`src/rtl/rf_bypass_sb.sv`:
```
// rf_bypass_sb: dual-write-port register file with write-to-read bypass,
// synchronous clear and a per-register pending scoreboard with a registered
// count of outstanding destinations.
module rf_bypass_sb #(
    parameter int DATA_W   = 32,
    parameter int ADDR_W   = 5,
    parameter int ZERO_REG = 1
) (
    input  logic              clk,
    input  logic              rst,
    input  logic [ADDR_W-1:0] rs1,
    input  logic [ADDR_W-1:0] rs2,
    output logic [DATA_W-1:0] rv1,
    output logic [DATA_W-1:0] rv2,
    output logic              busy1,
    output logic              busy2,
    input  logic              we0,
    input  logic [ADDR_W-1:0] rd0,
    input  logic [DATA_W-1:0] wd0,
    input  logic              we1,
    input  logic [ADDR_W-1:0] rd1,
    input  logic [DATA_W-1:0] wd1,
    input  logic              rsv_en,
    input  logic [ADDR_W-1:0] rsv_rd,
    output logic [ADDR_W:0]   pend_cnt
);

    localparam int                DEPTH    = 2 ** ADDR_W;
    localparam bit                ZR       = (ZERO_REG != 0);
    localparam logic [ADDR_W-1:0] ZERO_IDX = '0;

    // Whole-file clear on reset rules out a RAM macro; the array is flops.
    logic [DATA_W-1:0] regs_reg [DEPTH];
    logic [DEPTH-1:0]  pend_reg;
    logic [DEPTH-1:0]  pend_next;
    logic [ADDR_W:0]   cnt_reg;
    logic [ADDR_W:0]   cnt_next;

    // A write that actually lands in the array (hardwired zero register drops it).
    logic wr0_ok;
    logic wr1_ok;
    assign wr0_ok = we0 && !(ZR && (rd0 == ZERO_IDX));
    assign wr1_ok = we1 && !(ZR && (rd1 == ZERO_IDX));

    // Array update; port 1 is written last so it wins an index collision.
    always_ff @(posedge clk) begin
        if (rst) begin
            for (int i = 0; i < DEPTH; i++) begin
                regs_reg[i] <= '0;
            end
        end else begin
            if (wr0_ok) begin
                regs_reg[rd0] <= wd0;
            end
            if (wr1_ok) begin
                regs_reg[rd1] <= wd1;
            end
        end
    end

    // Next pending bit per register: a new reservation beats a same-cycle
    // writeback, since it names a newer producer for that destination.
    generate
        for (genvar gi = 0; gi < DEPTH; gi++) begin : g_pend
            localparam logic [ADDR_W-1:0] IDX = ADDR_W'(gi);
            logic set_hit;
            logic clr_hit;
            assign set_hit = rsv_en && (rsv_rd == IDX);
            assign clr_hit = (we0 && (rd0 == IDX)) || (we1 && (rd1 == IDX));
            if (ZR && (gi == 0)) begin : g_zero
                assign pend_next[gi] = 1'b0;
            end else begin : g_norm
                assign pend_next[gi] = set_hit | (pend_reg[gi] & ~clr_hit);
            end
        end
    endgenerate

    // Count of pending bits as they will stand after this edge.
    always_comb begin
        cnt_next = '0;
        for (int i = 0; i < DEPTH; i++) begin
            cnt_next = cnt_next + (ADDR_W + 1)'(pend_next[i]);
        end
    end

    // Scoreboard and its count advance together so they never disagree.
    always_ff @(posedge clk) begin
        if (rst) begin
            pend_reg <= '0;
            cnt_reg  <= '0;
        end else begin
            pend_reg <= pend_next;
            cnt_reg  <= cnt_next;
        end
    end

    assign pend_cnt = cnt_reg;

    // Two identical read ports: zero register, then port 1, then port 0 bypass,
    // then the array. A bypassed operand is available, hence never busy.
    logic [1:0][ADDR_W-1:0] rs_sel;
    logic [1:0][DATA_W-1:0] rv_sel;
    logic [1:0]             busy_sel;

    assign rs_sel[0] = rs1;
    assign rs_sel[1] = rs2;

    generate
        for (genvar gi = 0; gi < 2; gi++) begin : g_rd
            logic is_zero;
            logic hit0;
            logic hit1;
            assign is_zero = ZR && (rs_sel[gi] == ZERO_IDX);
            assign hit0    = we0 && (rd0 == rs_sel[gi]);
            assign hit1    = we1 && (rd1 == rs_sel[gi]);
            assign rv_sel[gi] = is_zero ? '0 :
                                hit1    ? wd1 :
                                hit0    ? wd0 :
                                          regs_reg[rs_sel[gi]];
            assign busy_sel[gi] = ~is_zero & pend_reg[rs_sel[gi]] & ~hit0 & ~hit1;
        end
    endgenerate

    assign rv1   = rv_sel[0];
    assign rv2   = rv_sel[1];
    assign busy1 = busy_sel[0];
    assign busy2 = busy_sel[1];

endmodule

```
`config.mk`:
```
export PLATFORM = ihp-sg13g2
export DESIGN_NAME = rf_bypass_sb
export DESIGN_NICKNAME = d
export VERILOG_FILES = /design/src/rtl/rf_bypass_sb.sv
export SDC_FILE = /design/constraint.sdc
export NUM_CORES = 2
export LEC_CHECK = 0
export ABC_AREA = 1
export BUFFER_PORTS_ARGS = -buffer_cell sg13g2_buf_2
export CAP_MARGIN = 20
export CORE_MARGIN = 25
export CORE_UTILIZATION = 57
export DETAILED_ROUTE_END_ITERATION = 6
export PLACE_DENSITY_LB_ADDON = 0.15
export SYNTH_ARGS = -nofsm -noshare
export SYNTH_HDL_FRONTEND = slang
export SYNTH_SLANG_ARGS = --single-unit
```
`constraint.sdc`:
```
create_clock -name clk -period 2.65 [get_ports clk]
set_clock_uncertainty 0.1 [all_clocks]
set_input_delay 0.265 -clock clk [delete_from_list [all_inputs] [get_ports clk]]
set_output_delay 0.265 -clock clk [all_outputs]
set_load 0.05 [all_outputs]
```
======== Word level (Yosys, flattened, before mapping) ========
Memories as Yosys holds them, arrays and structs flattened.
Index checks and enable logic that the tools add are counted.
storage, ports and cells
  register bits ........................... 38
  RAM bits ................................ 1,024
  bits of input ports ..................... 94
  output and inout bits ................... 72
  memories ................................ 1
cells by class
  add/sub/neg operators ................... 30
  $lt $le $gt $ge ......................... 2
  eq/ne operators ......................... 97
  multiplexer cells ....................... 24
  bitwise operators ....................... 105
  reductions and logical operators ........ 138
memories
  name      depth  width  read ports  clocked after Yosys merged registers in  write ports  line  RTL
  regs_reg  32     32     2           0                                        32           33    logic [DATA_W-1:0] regs_reg [DEPTH];
operator list
  operator              number
  $mux W32              8
  $eq A5 B5 Y1 const B  48
  $add A6 B1 Y6         25
  $eq A5 B4 Y1 const B  24
  $logic_and A1 B1 Y1   99
  $reduce_or A32 Y1     2
  $eq A5 B3 Y1 const B  12
  $and A1 B1 Y1         37
  $not A1 Y1            37
  $logic_or A1 B1 Y1    31
  $or A1 B1 Y1          31
  $eq A5 B2 Y1 const B  6
  $eq A5 B5 Y1          4
  $logic_not A5 Y1      4
  $eq A5 B1 Y1 const B  3
  $lt A5 B6 Y1 const B  2
  $mux W1               12
  $bmux W1 S5           2
  $mux W5               2
  $add A5 B1 Y6         1
  $add A4 B1 Y5         1
  $add A3 B1 Y4         1
  $add A2 B1 Y3         1
  $add A1 B1 Y2         1
  $logic_not A1 Y1      2

======== Depth between registers and ports, before layout ========
  depth in word-level cells ............... 36
  gate-level depth with buffers ........... 37

======== Worst setup path after synthesis ========
Ideal clock, no wire load.
  path kind ............................... in2reg
  start point ............................. input port rd1[0]
  end point ............................... register cnt_reg[4] (netlist: pend_cnt[4])
  library setup time ...................... 0.125 ns
  data arrival time ....................... 2.519 ns
  data required time ...................... 2.425 ns
  path slack .............................. -0.093 ns
  cell stages on the path ................. 27
  path buffers ............................ 3
  cells stage by stage .................... buf_8 > inv_4 > nand2_1 > buf_8 > nor2_1 > nand2_1 > nand3_1 > o21ai_1 > buf_4 > xnor2_1 > nand2_1 > nand3_1 > a21oi_1 > xnor2_1 > xnor2_1 > nand3_1 > and2_1 > xnor2_1 > xnor2_1 > xnor2_1 > nand2_2 > nand2_1 > xnor2_1 > nand2_2 > nand2_2 > nand2_2 > a21oi_2
between the ends
  word-level cells in the longest chain between the ends .. 36
  elaborated cells on any way between the ends .. 216
ends and longest elaborated chain
  what                                          line  RTL
  start, declared                               21    input logic [ADDR_W-1:0] rd1,
  $eq A5 B1 Y1 or $eq A5 B2 Y1 (tied branches)  69    assign clr_hit = (we0 && (rd0 == IDX)) || (we1 && (rd1 == IDX));
  $logic_and A1 B1 Y1                           69
  $logic_or A1 B1 Y1                            69
  $not A1 Y1                                    73    assign pend_next[gi] = set_hit | (pend_reg[gi] & ~clr_hit);
  $and A1 B1 Y1                                 73
  $or A1 B1 Y1                                  73
  $add A1 B1 Y2                                 82    cnt_next = cnt_next + (ADDR_W + 1)'(pend_next[i]);
  $add A2 B1 Y3                                 82
  $add A3 B1 Y4                                 82
  $add A4 B1 Y5                                 82
  $add A5 B1 Y6                                 82
  $add A6 B1 Y6 (24 in series)                  82
  $add A6 B1 Y6 *                               82
  end signal, assigned                          93    cnt_reg <= cnt_next;
  end, declared                                 36    logic [ADDR_W:0] cnt_reg;
Mark *: on every way between the ends. The rest lies on a longest branch, timed or not.
A chain may end at the register's enable or synchronous reset.

======== Final worst setup path ========
  start point ............................. input port rd1[2]
  end point ............................... register cnt_reg[3] (netlist: pend_cnt[3])
The elaborated chain is that of the path after synthesis.

==> results.sh <==
export IMPL_outcome="finished, violations left"
export IMPL_violations="max-fanout violations, negative setup slack"
export IMPL_clockBufferDepth=4
export IMPL_crit_path_top_delay_cell="o21ai_1"
export IMPL_drive_above_1_share_pct=9.53
export IMPL_syn_inst=9151
export IMPL_fp_dieH_um=509
export IMPL_vias=85354
export IMPL_clkTransAtPathRegs_ps=20
export IMPL_crit_required_ps=2850
export IMPL_tns_ps=-867
export IMPL_cts_root_buffer="buf_16"
export IMPL_critPathArrivalTime_ps=3020
export IMPL_yosysTopAreaCell="dfrbpq_1"
export IMPL_drcViolationCount=0
export IMPL_die_area_um2=260000
export IMPL_ir_drop_v=0.0124
export IMPL_crit_top_cell="nand3_1"
export IMPL_slew_viol_final=0
export IMPL_gp_congestion=0.688
export IMPL_final_core_util_pct=70.5
export IMPL_place_area_um2=138000
export IMPL_firstDrtPassIters=6
export IMPL_netlist_area_leader_share_pct=41.9
export IMPL_area_delta_synth_final_pct=23.0
export IMPL_grt_pass1_vias=77032
export IMPL_worstMarginPinSlew_ps=838
export IMPL_path_class="in -> reg"
export IMPL_htreeDepth=5
export IMPL_largest_reg_flops=992
export IMPL_grt_antenna_before_repair=1
export IMPL_crit_fanout=4
export IMPL_report_final_setup_viol=10
export IMPL_clock_sinks=1028
export IMPL_slew_headroom_pct=66.6
export IMPL_dp_hpwl_mm=384
export IMPL_r2r_setup_slack_ps=-80
export IMPL_cts_buffers=178
export IMPL_fin_crit_ps=2820
export IMPL_start_util_pct=57.3
export IMPL_placed_cells=11225
export IMPL_grt_start_max_net_pins=17
export IMPL_synthTopCellsByArea="dfrbpq_1 42%, o21ai_1 14%, a22oi_1 9.0%, a21oi_1 7.3%, buf_1 6.5%"
export IMPL_grt_usage_pct=23.7
export IMPL_fin_crit_sh_pct=106
export IMPL_synth_most_common_cell="o21ai_1"
export IMPL_taps=0
export IMPL_finalPower_mw=41.1
export IMPL_synth_seq_cells=1028
export IMPL_cp_start_kind="input port"
export IMPL_vias_per_cell=7.43
export IMPL_max_freq_mhz=354
export IMPL_wire_per_inst_um=43.0
export IMPL_grt_ovfl_total=0
export IMPL_setup_slack_ps=-171
export IMPL_synth_distinct_cells=36
export IMPL_drv_fanout=2
export IMPL_drt_iter0_markers=11860
export IMPL_final_cell_area_um2=148000
export IMPL_wl_mm=495
export IMPL_netlist_area_um2=120000
export IMPL_power_density_nw_per_um2=278
export IMPL_hp_class="in -> reg"
export IMPL_hold_viol=0
export IMPL_synthTopCellsByCount="1832 x o21ai_1, 1089 x inv_1, 1077 x buf_1"
export IMPL_die_w_um=509
export IMPL_io_buffer_count=164
export IMPL_clock_latency_ps=420
export IMPL_cts_tree="done"
export IMPL_final_cell_count_no_fill=11489
export IMPL_drtAntennaViolNets=0
export IMPL_layout_nets=11581
export IMPL_avgSynthCellArea_um2=13.1
export IMPL_power_leakage_nw=4710
export IMPL_rsz0062_at_grt="true"
export IMPL_grt_pass1_wl_mm=677
export IMPL_worstSetupEndpointType="flip-flop"
export IMPL_ios=166
export IMPL_synth_ff_type="dfrbpq_1"
export IMPL_timing_max_cap_violations=0
export IMPL_yosys_warnings=1
export IMPL_rows=121
export IMPL_cpPeakStageDelay_ps=150
export IMPL_core_area_um2=210000
export IMPL_ys_seq_area_share_pct=41.9
-- stage by stage --
step           hold slack [ps]  worst slack (ps)
6_report                  90.8              -171
5_1_grt                   12.6              -323
4_1_cts                   3.69              1.66
3_5_place_dp               204              -508
3_3_place_gp               201              -412
2_1_floorplan              185             -80.0
-- report_power, final --
part	internal, mW	total, mW	switching (mW)
registers	21.3	21.4	0.0770
clock network	9.84	15.1	5.29
logic	1.26	4.61	3.35
-- routing by layer --
metal	share of wire [%]	GRT usage [%]	wire [um]	vias up
Metal1	-	-	-	36307
Metal2	35	47.9	171000	38483
Metal3	44	39.0	218000	9398
Metal4	18	7.00	87200	1166
Metal5	3.6	2.01	17800	-
-- worst paths after layout --
| check | end | start | depth (start not counted) |
|---|---|---|---|
| worst min register to register | regs_reg[23][30] | regs_reg[23][30] | 2 |
| worst min-delay path | regs_reg[8][17] | wd1[17] | 3 |
| worst max-delay path | pend_cnt[3] | rd1[2] | 30 |
| worst max register to register | pend_cnt[3] | pend_reg[8] | 26 |
-- layout by cell type (no fill, tap or decap), drive strengths merged, types with 16 or more instances in the layout --
cell type    instances
buf               2368
o21ai             1832
inv               1106
tiehi             1028
dfrbpq            1028
a22oi              993
a21oi              978
nand2              830
nand3              516
nor2               196
nand4              138
a21o               127
a221oi              77
nor3                69
dlygate4sd3         56
nand3b              43
xnor2               25
nor4                18
nor2b               16
-- logic make-up after synthesis --
| logic type | synth area share, % |
|---|---|
| AOI/OAI and AO/OA | 32.5 |
| xor gates and xnor gates | 0.447 |
| buffers and inverters | 12.2 |
| DFF | 41.9 |
| other | 0.0121 |
| and+or+nand+nor | 13.0 |
-- critical path, delay by kind of cell --
| family | cells | cell delay (ps) |
|---|---|---|
| AO/OA/AOI/OAI | 1 | 150 |
| buffers and inverters | 5 | 500 |
| AND/OR/NAND/NOR | 24 | 2120 |
-- layout make-up --
type	instances	area (um^2)
inverter	1105	6120
clock inverter	1	10.9
fill	10416	61900
tie	1029	7470
antenna	2	10.9
multi-input combinational	5900	55400
timing repair buffer	2245	20500
clock buffer	179	8120
sequential	1028	50400
-- repair_timing --
item                                   4_1_cts  5_1_grt
endpoints found under the hold margin      111        0
resized for setup                            8       47
setup endpoints to repair                   11       39
hold buffers                                56        0
setup buffers                               12       16
pin swaps                                   21       37
No activity file was read; power rests on OpenSTA's default activity.
